===== config.mk =====
export PLATFORM = ihp-sg13g2
export DESIGN_NAME = board_status_ctrl
export DESIGN_NICKNAME = d
export VERILOG_FILES = /design/src/rtl/board_pkg.sv /design/src/rtl/btn_debounce.sv /design/src/rtl/board_status_ctrl.sv
export SDC_FILE = /design/constraint.sdc
export NUM_CORES = 1
export LEC_CHECK = 0
export ABC_AREA = 1
export BUFFER_PORTS_ARGS = -buffer_cell sg13g2_buf_2
export CORE_MARGIN = 30
export CORE_UTILIZATION = 57
export CTS_BUF_LIST = sg13g2_buf_16
export DETAILED_ROUTE_END_ITERATION = 16
export PLACE_DENSITY = 0.91
export SYNTH_ARGS = -nofsm -noshare
export SYNTH_HDL_FRONTEND = slang
export SYNTH_HIERARCHICAL = 1
export SYNTH_SLANG_ARGS = --single-unit

===== constraint.sdc =====
create_clock -name clk_i -period 2.15 [get_ports clk_i]
set_input_delay 0.645 -clock clk_i [delete_from_list [all_inputs] [get_ports clk_i]]
set_output_delay 0.645 -clock clk_i [all_outputs]
set_load 0.05 [all_outputs]

===== src/rtl/board_pkg.sv =====
// Shared types for the board status/IO controller.
package board_pkg;

  typedef enum logic [1:0] {
    MODE_OFF = 2'b00,
    MODE_ON  = 2'b01,
    MODE_HB  = 2'b10,
    MODE_PWM = 2'b11
  } led_mode_e;

endpackage


===== src/rtl/btn_debounce.sv =====
// One push-button channel: 2-FF synchroniser, stability counter,
// debounced level and a single-cycle rising-edge pulse.
module btn_debounce #(
  parameter int unsigned DEBOUNCE_CYCLES = 250_000
) (
  input  logic clk_i,
  input  logic rst_ni,
  input  logic btn_i,
  output logic btn_o,
  output logic rise_o
);

  localparam int unsigned     CNT_W    = $clog2(DEBOUNCE_CYCLES + 1);
  localparam logic [CNT_W-1:0] CNT_LAST = CNT_W'(DEBOUNCE_CYCLES - 1);

  logic             meta;
  logic             sync;
  logic             stable;
  logic             rise;
  logic [CNT_W-1:0] cnt;

  always_ff @(posedge clk_i or negedge rst_ni) begin
    if (!rst_ni) begin
      meta   <= 1'b0;
      sync   <= 1'b0;
      stable <= 1'b0;
      rise   <= 1'b0;
      cnt    <= '0;
    end else begin
      meta <= btn_i;
      sync <= meta;
      rise <= 1'b0;
      if (sync == stable) begin
        cnt <= '0;
      end else if (cnt == CNT_LAST) begin
        // Pulse is registered alongside stable so it lines up with the 0->1 change.
        stable <= sync;
        rise   <= sync;
        cnt    <= '0;
      end else begin
        cnt <= cnt + CNT_W'(1);
      end
    end
  end

  assign btn_o  = stable;
  assign rise_o = rise;

endmodule


===== src/rtl/board_status_ctrl.sv =====
// Board status/IO controller: debounced buttons, heartbeat and per-LED
// mode selection (off / static / heartbeat / PWM) with registered LED drive.
module board_status_ctrl
  import board_pkg::*;
#(
  parameter int unsigned CLK_FREQ        = 25_000_000,
  parameter int unsigned NUM_BTN         = 7,
  parameter int unsigned NUM_LED         = 8,
  parameter int unsigned DEBOUNCE_CYCLES = 250_000,
  parameter int unsigned HEARTBEAT_W     = 23,
  parameter int unsigned PWM_W           = 8
) (
  input  logic                     clk_i,
  input  logic                     rst_ni,
  input  logic [NUM_BTN-1:0]       btn_i,
  output logic [NUM_BTN-1:0]       btn_o,
  output logic [NUM_BTN-1:0]       btn_rise_o,
  input  logic [2*NUM_LED-1:0]     led_mode_i,
  input  logic [NUM_LED-1:0]       led_val_i,
  input  logic [PWM_W*NUM_LED-1:0] led_duty_i,
  output logic [NUM_LED-1:0]       led_o,
  output logic                     heartbeat_o
);

  if (CLK_FREQ == 0 || NUM_BTN == 0 || NUM_LED == 0 || DEBOUNCE_CYCLES == 0) begin : g_param_check
    $error("board_status_ctrl: CLK_FREQ, NUM_BTN, NUM_LED and DEBOUNCE_CYCLES must be >= 1");
  end

  for (genvar i = 0; i < NUM_BTN; i++) begin : g_btn
    btn_debounce #(
      .DEBOUNCE_CYCLES(DEBOUNCE_CYCLES)
    ) u_btn_debounce (
      .clk_i (clk_i),
      .rst_ni(rst_ni),
      .btn_i (btn_i[i]),
      .btn_o (btn_o[i]),
      .rise_o(btn_rise_o[i])
    );
  end

  logic [HEARTBEAT_W-1:0] hb_cnt;
  logic [PWM_W-1:0]       pwm_cnt;
  logic [NUM_LED-1:0]     led_next;
  led_mode_e              mode;

  // Free-running counters; never disturbed by LED mode changes.
  always_ff @(posedge clk_i or negedge rst_ni) begin
    if (!rst_ni) begin
      hb_cnt  <= '0;
      pwm_cnt <= '0;
    end else begin
      hb_cnt  <= hb_cnt + HEARTBEAT_W'(1);
      pwm_cnt <= pwm_cnt + PWM_W'(1);
    end
  end

  assign heartbeat_o = hb_cnt[HEARTBEAT_W-1];

  always_comb begin
    led_next = '0;
    mode     = MODE_OFF;
    for (int unsigned k = 0; k < NUM_LED; k++) begin
      mode = led_mode_e'(led_mode_i[2*k +: 2]);
      case (mode)
        MODE_OFF: led_next[k] = 1'b0;
        MODE_ON:  led_next[k] = led_val_i[k];
        MODE_HB:  led_next[k] = heartbeat_o;
        MODE_PWM: led_next[k] = (pwm_cnt < led_duty_i[PWM_W*k +: PWM_W]);
        default:  led_next[k] = 1'b0;
      endcase
    end
  end

  always_ff @(posedge clk_i or negedge rst_ni) begin
    if (!rst_ni) begin
      led_o <= '0;
    end else begin
      led_o <= led_next;
    end
  end

endmodule


## Word-level counts from Yosys, hierarchy flattened

Cells that the tools add are included.

- Bits in registers: 193
- Input port bits: 97
- Output and inout port bits: 23
- Word-level logic and storage cells: 151

- Add/sub/neg operators: 9
- Order comparisons: 8
- Equal/unequal tests: 38
- Muxes and demuxes: 36
- Bitwise logic cells: 7
- Reductions and logical operators: 15

Operator list:

| operator | number |
|---|---|
| two-way mux 18 bit | 14 |
| adder 18 x 1 -> 18 bit, second input constant | 7 |
| equality test 18 bit, second input constant | 7 |
| less-than comparator 8 bit | 8 |
| equality test 2 bit, second input constant | 16 |
| case mux 1 bit (4 select lines) | 8 |
| adder 23 x 1 -> 23 bit, second input constant | 1 |
| equality test 2 x 1 -> 1 bit, second input constant | 8 |
| zero test 2 bit | 8 |
| two-way mux 1 bit | 14 |
| AND reduction 2 bit | 7 |
| adder 8 x 1 -> 8 bit, second input constant | 1 |
| equality test 1 bit | 7 |
| inverter 1 bit | 7 |

## Depth between registers and ports, before layout

Gate-level depths: netlist of the first run.

- Depth in word-level cells: 3
- Depth in mapped cells: 12
- Depth with buffers taken out: 11

## Cells and area by module

The synthesis of the first run kept the hierarchy.

By module, submodules not included:

| module | instances | cells an instance | area each (um^2) | seq. area each (um^2) |
|---|---|---|---|---|
| btn_debounce | 7 | 107 | 1792.6 | 1077.8 |
| board_status_ctrl | 1 | 305 | 4277.0 | 1910.6 |

## Worst setup path before layout of the first run

Ideal clock, no wire load.

- Path kind: reg2reg
- Start: reg hb_cnt[0]
- End: reg hb_cnt[20]
- Library setup time: 118 ps
- Arrival time: 1767 ps
- Data required time: 2032 ps
- Path slack: 265 ps
- Stages on the path, launching flop included: 11
- Path buffers: 0
- Clock period less this slack: 1885 ps
- Path through: dfrbpq_1 -> nand2_2 -> nor3_2 -> nand4_1 -> nor3_2 -> nand4_1 -> nor3_2 -> nand4_1 -> nor3_2 -> nand3_1 -> nor2b_1

- Longest elaborated chain between the ends: 1

Ends and longest elaborated chain:

| what | RTL line | source |
|---|---|---|
| start, declared | board_status_ctrl.sv:41 | `logic [HEARTBEAT_W-1:0] hb_cnt;` |
| start signal, assigned | board_status_ctrl.sv:52 | `hb_cnt <= hb_cnt + HEARTBEAT_W'(1);` |
| adder 23 x 1 -> 23 bit | board_status_ctrl.sv:52 |  |

No other way between the ends.
A chain may end at the register's enable or synchronous reset.

## Worst setup path after layout of the first run

- Start: reg hb_cnt[0]
- End: reg hb_cnt[21]

Same word-level chain as after synthesis.

==> impl_metrics.toml, run 1 <==
[clocking]
cts_buffers = 49
cts-root-buf = "buf_16"
postCtsHoldBufs = 0
cts_tree = "built"
clockBufferDepth = 3
post_cts_resize_count = 0
path_clk_slew_ns = 0.02
clk_latency_ns = 0.29
cts.sinks = 193
cts_setup_buffers = 0
h-tree-depth = 5

[routing]
viasPerCell = 6.21
wl_metal2_um = 17000
metal4_length_um = 1410
drt_iter0_drc = 460
routed_wl_um = 31800
drtPass1Iterations = 4
wl_per_cell_um = 25.1
drc = 0
postRouteAntennaNets = 0
top_layer = "Metal5"
vias = 7880
wl_metal3_um = 13300

[grt]
gr-usage-all-layers_pct = 7.73
grt_pass1_wl_um = 49800
grt_start_max_net_pins = 17
antenna_found_initial = 0
overflow = 0
grt_pass1_vias = 7567

[status]
violations = "fanout limit"
outcome = "finished, violations left"

[worst_setup_path]
r2r-start = "hb_cnt[0]$_DFF_PN0_"
start_kind = "flip-flop"
slowest_stage = "nand4_1"
arrival_ns = 2.21
r2r_setup_slack_ns = 0.11
critPathMaxFanout = 7
reg2reg_to = "hb_cnt[21]$_DFF_PN0_"
crit_path_frequent_cell = "nor3_2"
slowest_delay_ns = 0.22
crit_required_ns = 2.32
path_class = "flip-flop to flip-flop"
cp_cell_sequence = "nand2_2 -> nor3_2 -> nand4_1 -> buf_2 -> nor3_2 -> nand4_1 -> buf_2 -> nor3_2 -> nand4_1 -> nor3_2 -> buf_2 -> nand3_1 -> nand2_1 -> nand2_1"
end_kind = "flip-flop"
ff2ff_path_depth = 14

[finish]
layout-drive-gt1-share_pct = 20.1
final_cells = 1268
final_area_mm2 = 0.0205
area_growth_pct = 21.9
antenna_cells = 0
final_nets = 1366
n_fill_cell = 1205

[die]
io_pins = 120
die_area_mm2 = 0.0537
core_mm2 = 0.0291
fp.dieW_um = 232
die_h_um = 232
rows = 45
initial_core_util_pct = 57.7
nWellTaps = 0

[place]
pre_cts_ws_ns = 0.0364
routabilityCongestion = 0.609
dpl.hpwl_um = 23500
placed_cell_area_mm2 = 0.0182
dp_cells = 1212
io_buffers = 119

[synthesis]
ys_warn_count = 10
syn_area_mm2 = 0.0168
synth_cells = 1054
ys_ff_latch = 193
syn_nets = 1151
ys_types = 24
synth.avg_cell_area_um2 = 16.0
ys_seq_area_share_pct = 56.2

[timing]
relSlewSlack_pct = 87.4
drv_fanout = 1
finalCriticalPeriod_ns = 2.04
drv_slew = 0
period_share_pct = 94.9
hold_viol = 0
setup_slack_ns = 0.109
setup_viol = 0
worst_pin_slew_ns = 0.316
fmax_ghz = 0.490
clock_skew_ns = 0.0102

[hold_path]
hold_start = "g_btn[1].u_btn_debounce/meta$_DFF_PN0_"
hp-class = "flip-flop to flip-flop"
hold_depth = 0
min_to = "g_btn[1].u_btn_debounce/sync$_DFF_PN0_"

[power]
power_density_mw_per_mm2 = 474
ir_drop_v = 0.00661
leakagePower_nw = 706

[flow_run]
max_cap_viol_count = 0
registers in the layout (all words and copies together) (netlist names):
name / flops
g_btn.u_btn_debounce/cnt: 126
hb_cnt: 23
led_o: 8
pwm_cnt: 8
g_btn.u_btn_debounce/btn_o: 7
g_btn.u_btn_debounce/meta: 7
g_btn.u_btn_debounce/rise_o: 7
g_btn.u_btn_debounce/sync: 7
worst max path at each step:
stage / startpoint / endpoint / slack, ns / cells past startpoint
6_report: hb_cnt[0]$_DFF_PN0_ / hb_cnt[21]$_DFF_PN0_ / 0.11 / 14
5_1_grt: hb_cnt[0]$_DFF_PN0_ / hb_cnt[21]$_DFF_PN0_ / -0.06 / 14
4_1_cts: hb_cnt[0]$_DFF_PN0_ / hb_cnt[21]$_DFF_PN0_ / 0.02 / 11
3_5_place_dp: hb_cnt[0]$_DFF_PN0_ / hb_cnt[21]$_DFF_PN0_ / 0.04 / 11
3_3_place_gp: hb_cnt[0]$_DFF_PN0_ / hb_cnt[21]$_DFF_PN0_ / 0.22 / 11
2_1_floorplan: hb_cnt[0]$_DFF_PN0_ / hb_cnt[20]$_DFF_PN0_ / 0.26 / 10
cells in the final DEF, fill, tap and decap left out:
| cell type | Yosys | final |
|---|---|---|
| and2_1 | 1 | 1 |
| nor3_1 | 125 | 125 |
| buf_16 | 0 | 49 |
| nor2_2 | 14 | 14 |
| buf_2 | 0 | 129 |
| buf_8 | 0 | 2 |
| nand2b_2 | 7 | 7 |
| a21o_1 | 5 | 5 |
| buf_1 | 14 | 47 |
| nand3_1 | 16 | 16 |
| inv_1 | 176 | 177 |
| nand2_1 | 58 | 58 |
| a21oi_1 | 20 | 20 |
| nor2_1 | 168 | 168 |
| nor4_1 | 7 | 7 |
| xor2_1 | 13 | 13 |
| xnor2_1 | 13 | 13 |
| nand2b_1 | 7 | 7 |
| nand2_2 | 15 | 15 |
| nand3b_1 | 1 | 1 |
| a22oi_1 | 35 | 35 |
| o21ai_1 | 57 | 57 |
| dfrbpq_1 | 193 | 193 |
| nor2b_1 | 30 | 30 |
| nor2b_2 | 14 | 14 |
| nand4_1 | 40 | 40 |
| nor3_2 | 25 | 25 |
synth_stat cells (all sizes together):
cell	n	area [um2]
o21ai	57	517
nor2	182	1370
nor4	7	76.2
a21oi	20	181
nand4	40	435
dfrbpq	193	9450
xor2	13	189
nand3b	1	12.7
a22oi	35	380
nand3	16	145
xnor2	13	189
nor3	150	1540
buf	14	102
inv	176	958
and2	1	9.07
nor2b	44	450
nand2b	14	165
a21o	5	63.5
nand2	73	584
metrics by stage:
step | utilization, % | setup TNS [ns] | power (W) | hold WS [ns]
after floorplan | - | 0 | 0.00505 | 0.184
after global placement | 62.6 | 0 | 0.00520 | 0.184
after detailed placement | 62.6 | 0 | 0.00521 | 0.184
after CTS | 70.2 | 0 | 0.00976 | 0.175
after global routing | 70.4 | -0.200 | 0.00994 | 0.180
final | 70.4 | 0 | 0.00973 | 0.190
cell families after synthesis:
group	count (synthesis)	share of synthesized area, %
compound gates	117	6.79
flops	193	56.2
simple gates	528	28.5
buf+inv	190	6.30
xor+xnor	26	2.24
cell type report:
cell class              instances  area, um2  share of cell area, %
multi-input cells             671       6310                   30.8
clock inverters                 1       5.44                 0.0265
inverters                     176        958                   4.67
flip-flops and latches        193       9450                   46.1
clock buffers                  49       2220                   10.8
repair buffers                178       1560                   7.60
report_power, final:
part	total [W]	internal, W	switching [W]
Sequential	0.00491	0.00490	0.0000178
Clock	0.00454	0.00330	0.00124
Combinational	0.000271	0.000104	0.000167
metal layers:
| metal | up-vias | GRT usage (%) |
|---|---|---|
| Metal1 | 4050 | - |
| Metal2 | 3540 | 20.2 |
| Metal3 | 288 | 11.5 |
| Metal4 | 2 | 0.153 |
| Metal5 | - | 0 |
critical path, delay by kind of cell (launching register included):
family / cells / cell delay (ns)
simple gates: 11 / 1.33
buf+inv: 3 / 0.38
flops: 1 / 0.20
(Power assumes the default switching activity.)
==> inputs of run 2 (changes only) <==
--- a/config.mk
+++ b/config.mk
@@ -6,9 +6,11 @@
 export NUM_CORES = 1
 export LEC_CHECK = 0
 export ABC_AREA = 1
-export BUFFER_PORTS_ARGS = -buffer_cell sg13g2_buf_2
+export BUFFER_PORTS_ARGS = -buffer_cell sg13g2_buf_4
+export CELL_PAD_IN_SITES_DETAIL_PLACEMENT = 1
+export CELL_PAD_IN_SITES_GLOBAL_PLACEMENT = 2
 export CORE_MARGIN = 30
-export CORE_UTILIZATION = 57
+export CORE_UTILIZATION = 38
 export CTS_BUF_LIST = sg13g2_buf_16
 export DETAILED_ROUTE_END_ITERATION = 16
 export PLACE_DENSITY = 0.91
==> impl_metrics.toml, run 2 (synthesis gave the netlist of run 1 again) <==
[status]
violations = "fanout limit"
outcome = "finished, violations left"

[finish]
largest_register_ffs = 126
final_common_cell = "dfrbpq_1"
layout-drive-gt1-share_pct = 19.5
n_fill_cell = 2907
final_area_mm2 = 0.0212
largest_register = "g_btn.u_btn_debounce/cnt"
final_nets = 1375
reg_top3 = "g_btn.u_btn_debounce/cnt x126, hb_cnt x23"
final_cells = 1277
antenna_cells = 0
seq_area_mm2 = 0.00945
area_growth_pct = 26.0
multi_input_area_mm2 = 0.00631
utilization_pct = 48.6
final_cell_mix = "193 x dfrbpq_1, 177 x inv_1, 168 x nor2_1"

[die]
nWellTaps = 0
initial_core_util_pct = 38.6
io_pins = 120
fp.dieW_um = 270
core_mm2 = 0.0436
die_area_mm2 = 0.0731
die_h_um = 270
rows = 55

[timing]
setup_tns_ns = 0
hold_viol = 0
clock_skew_ns = 0.0127
drv_fanout = 1
fmax_ghz = 0.511
setup_viol = 0
worst_pin_slew_ns = 0.266
finalCriticalPeriod_ns = 1.96
grt_setup_unrepaired = "false"
hold_slack_ns = 0.187
relSlewSlack_pct = 89.4
drv_slew = 0
period_share_pct = 91.0

[worst_setup_path]
critPathMaxFanout = 7
ff2ff_path_depth = 13
crit_required_ns = 2.32
path_class = "flip-flop to flip-flop"
reg2reg_to = "hb_cnt[21]$_DFF_PN0_"
start_kind = "flip-flop"
r2r_setup_slack_ns = 0.19
end_kind = "flip-flop"
r2r-start = "hb_cnt[0]$_DFF_PN0_"
arrival_ns = 2.12

[grt]
grt_pass1_wl_um = 53300
overflow = 0
grt_start_max_net_pins = 17
antenna_found_initial = 0
grt_pass1_vias = 8232
gr-usage-all-layers_pct = 6.12

[place]
placed_cell_area_mm2 = 0.0189
dp_cells = 1218
routabilityCongestion = 0.562
dpl.hpwl_um = 25900
io_buffers = 119

[hold_path]
min_to = "g_btn[4].u_btn_debounce/sync$_DFF_PN0_"
hold_depth = 0
hold_start = "g_btn[4].u_btn_debounce/meta$_DFF_PN0_"
hp-class = "flip-flop to flip-flop"

[routing]
postRouteAntennaNets = 0
vias = 7608
viasPerCell = 5.96
wl_metal2_um = 19000
metal4_length_um = 311
drt_iter0_drc = 286
drc = 0
routed_wl_um = 33500
top_layer = "Metal4"
wl_per_cell_um = 26.2
drtPass1Iterations = 4
wl_metal3_um = 14100

[power]
power_density_mw_per_mm2 = 462
ir_drop_v = 0.00512
leakagePower_nw = 1430

[flow_run]
max_cap_viol_count = 0

[clocking]
cts.sinks = 193
clk_latency_ns = 0.29
cts_buffers = 49
cts-root-buf = "buf_16"
cts_tree = "built"
clockBufferDepth = 3
path_clk_slew_ns = 0.02
postCtsHoldBufs = 0
post_cts_resize_count = 0
h-tree-depth = 5
-- run 2: how the worst max path moves through the flow --
stage                              from                   end  slack, ns  cells past startpoint
global placement    hb_cnt[0]$_DFF_PN0_  hb_cnt[21]$_DFF_PN0_       0.24                     11
finish              hb_cnt[0]$_DFF_PN0_  hb_cnt[21]$_DFF_PN0_       0.19                     13
global route        hb_cnt[0]$_DFF_PN0_  hb_cnt[21]$_DFF_PN0_       0.03                     13
detailed placement  hb_cnt[0]$_DFF_PN0_  hb_cnt[21]$_DFF_PN0_       0.08                     11
floorplan           hb_cnt[0]$_DFF_PN0_  hb_cnt[20]$_DFF_PN0_       0.26                     10
CTS                 hb_cnt[0]$_DFF_PN0_  hb_cnt[21]$_DFF_PN0_       0.08                     11
-- run 2: metrics by stage --
step | setup WS [ns] | power [W]
6_report | 0.194 | 0.00979
5_1_grt | 0.0277 | 0.0100
4_1_cts | 0.0832 | 0.00984
3_5_place_dp | 0.0828 | 0.00526
3_3_place_gp | 0.244 | 0.00525
2_1_floorplan | 0.265 | 0.00505
-- run 2: per-layer routing --
| metal | global-route usage [%] | up-vias |
|---|---|---|
| Metal1 | - | 4072 |
| Metal2 | 15.9 | 3469 |
| Metal3 | 9.21 | 67 |
| Metal4 | 0 | 0 |
| Metal5 | 0 | - |
-- run 2: worst max-delay path, stage by stage, from the launching register on --
cell	delay, ns
dfrbpq_1	0.21
nand2_2	0.09
nor3_2	0.19
nand4_1	0.15
buf_2	0.12
nor3_2	0.08
nand4_1	0.10
buf_2	0.11
nor3_2	0.08
nand4_1	0.24
nor3_2	0.23
nand3_1	0.14
nand2_1	0.06
nand2_1	0.05
-- run 2: report_power, final --
part | switching, W | internal, W
combinational | 0.000169 | 0.000145
sequential | 0.0000172 | 0.00490
clock | 0.00126 | 0.00330
-- run 2: layout make-up --
| cell class | count | area share, % |
|---|---|---|
| clock buffer | 49 | 10.5 |
| clock inverter | 1 | 0.0257 |
| inverter | 176 | 4.52 |
| multi-input combinational | 671 | 29.8 |
| sequential | 193 | 44.6 |
| timing repair buffer | 187 | 10.6 |
-- run 2: what timing repair did --
action	in CTS	in global routing
hold endpoints to repair	0	0
setup buffers	0	9
endpoints found under the setup margin	0	4
==> inputs of run 3 (changes only) <==
--- a/config.mk
+++ b/config.mk
@@ -14,6 +14,7 @@
 export CTS_BUF_LIST = sg13g2_buf_16
 export DETAILED_ROUTE_END_ITERATION = 16
 export PLACE_DENSITY = 0.91
+export SETUP_SLACK_MARGIN = 0.4
 export SYNTH_ARGS = -nofsm -noshare
 export SYNTH_HDL_FRONTEND = slang
 export SYNTH_HIERARCHICAL = 1
==> impl_metrics.toml, run 3 (synthesis gave the netlist of run 1 again) <==
[die]
fp.dieW_um = 270
core_mm2 = 0.0436
initial_core_util_pct = 38.6
rows = 55
die_h_um = 270
io_pins = 120
nWellTaps = 0
die_area_mm2 = 0.0731

[finish]
reg_top3 = "g_btn.u_btn_debounce/cnt x126, hb_cnt x23"
largest_register = "g_btn.u_btn_debounce/cnt"
largest_register_ffs = 126
final_cell_mix = "190 x dfrbpq_1, 177 x inv_1, 168 x nor2_1"
area_growth_pct = 28.7
layout-drive-gt1-share_pct = 20.5
antenna_cells = 0
final_common_cell = "dfrbpq_1"
final_area_mm2 = 0.0217
final_nets = 1426

[routing]
postRouteAntennaNets = 0
drc = 0
routed_wl_um = 36700
drtPass1Iterations = 4
wl_per_cell_um = 27.6
vias = 8000
viasPerCell = 6.02
drt_iter0_drc = 322

[timing]
drv_fanout = 1
finalCriticalPeriod_ns = 1.87
setup_viol = 0
clock_skew_ns = 0.00468
fmax_ghz = 0.534
setup_tns_ns = 0
worst_pin_slew_ns = 0.257
relSlewSlack_pct = 89.8
drv_slew = 0
hold_viol = 0
grt_setup_unrepaired = "true"
period_share_pct = 87.1

[grt]
antenna_found_initial = 0
grt_pass1_vias = 8308
grt_pass1_wl_um = 56100
grt_start_max_net_pins = 17
gr-usage-all-layers_pct = 6.45
overflow = 0

[worst_setup_path]
crit_path_frequent_cell = "buf_1"
r2r_setup_slack_ns = 0.28
arrival_ns = 2.04
ff2ff_path_depth = 20
critPathTopFamily = "buffers and inverters"
cp_cell_sequence = "nand2_2 -> nor3_2 -> buf_1 -> buf_1 -> buf_1 -> buf_2 -> buf_2 -> buf_1 -> buf_1 -> buf_1 -> buf_1 -> buf_1 -> buf_1 -> buf_1 -> buf_1 -> buf_1 -> buf_1 -> buf_2 -> nand3_1 -> xnor2_1"
slowest_stage = "dfrbpq_2"
critPathMaxFanout = 4
worstSetupPathDepth = 20
worst-path-buf-inv = 16
start_kind = "flip-flop"
end_kind = "flip-flop"
path_class = "flip-flop to flip-flop"
slowest_delay_ns = 0.19
crit_required_ns = 2.31

[status]
violations = "fanout limit"
outcome = "finished, violations left"

[clocking]
clockBufferDepth = 3
path_clk_slew_ns = 0.02
h-tree-depth = 5
cts.sinks = 193
clk_latency_ns = 0.29
cts_buffers = 49
cts_tree = "built"
cts-root-buf = "buf_16"

[power]
power_density_mw_per_mm2 = 454
leakagePower_nw = 1390
ir_drop_v = 0.00870

[place]
placed_cell_area_mm2 = 0.0189
routabilityCongestion = 0.547
io_buffers = 119
dpl.hpwl_um = 25900

[flow_run]
max_cap_viol_count = 0

[hold_path]
hp-class = "flip-flop to flip-flop"
hold_depth = 0
[run 3: cell types whose count changed in the layout (fill, tap and decap cells not counted)]
| cell | delta |
|---|---|
| buf_8 | +1 |
| nor2b_2 | +1 |
| dfrbpq_2 | +3 |
| nor2b_1 | -1 |
| buf_4 | +5 |
| dfrbpq_1 | -3 |
| buf_1 | +32 |
| buf_2 | +13 |
| inv_2 | +1 |
[run 3: per-stage QoR]
stage | util (%) | setup slack [ns] | hold slack (ns) | power, W | cells
after global routing | 49.7 | 0.144 | 0.193 | 0.0101 | 1329
after detailed placement | 43.2 | 0.113 | 0.185 | 0.00526 | 1213
after floorplan | - | 0.274 | 0.184 | 0.00505 | 1054
after CTS | 49.0 | 0.392 | 0.190 | 0.00985 | 1302
final | 49.7 | 0.277 | 0.190 | 0.00983 | 1329
after global placement | 43.2 | 0.283 | 0.185 | 0.00525 | 1213
[run 3: worst paths after layout]
| path | startpoint | endpoint |
|---|---|---|
| min reg2reg | g_btn[0].u_btn_debounce/meta$_DFF_PN0_ | g_btn[0].u_btn_debounce/sync$_DFF_PN0_ |
| min | g_btn[0].u_btn_debounce/meta$_DFF_PN0_ | g_btn[0].u_btn_debounce/sync$_DFF_PN0_ |
| max in group asynchronous | rst_ni | g_btn[5].u_btn_debounce/cnt[0]$_DFF_PN0_ |
| max reg2reg | hb_cnt[1]$_DFF_PN0_ | hb_cnt[6]$_DFF_PN0_ |
| min in group asynchronous | rst_ni | g_btn[0].u_btn_debounce/sync$_DFF_PN0_ |
| max | hb_cnt[1]$_DFF_PN0_ | hb_cnt[6]$_DFF_PN0_ |
[run 3: power breakdown]
group | internal (W) | switching [W]
registers | 0.00490 | 0.0000183
clock network | 0.00330 | 0.00130
logic | 0.000143 | 0.000172
total | 0.00834 | 0.00149
[run 3: per-layer routing]
layer	wire [um]	track usage, %
Metal5	0	0
Metal3	14600	9.34
Metal2	21300	17.3
Metal4	819	0
[run 3: repair_timing]
item | in CTS | in global routing
resized for setup | 2 | 15
pin swaps | 8 | 29
setup endpoints to repair | 5 | 45
hold buffers | 0 | 0
setup buffers | 38 | 27
[run 3: final cells by class]
| cell class | instances | area [um2] |
|---|---|---|
| fill | 2920 | 21900 |
| sequential | 193 | 9460 |
| multi-input combinational | 671 | 6320 |
| timing repair buffer | 238 | 2690 |
| clock buffer | 49 | 2220 |
| inverter | 176 | 960 |
| clock inverter | 2 | 10.9 |
[run 3: worst reg2reg max path: stages, from the launching register on]
cell      delay (ns)
dfrbpq_2        0.19
nand2_2         0.06
nor3_2          0.12
buf_1           0.09
buf_1           0.06
buf_1           0.08
buf_2           0.09
buf_2           0.07
buf_1           0.06
buf_1           0.06
buf_1           0.06
buf_1           0.06
buf_1           0.07
buf_1           0.08
buf_1           0.06
buf_1           0.06
buf_1           0.06
buf_1           0.06
buf_2           0.09
nand3_1         0.12
xnor2_1         0.13
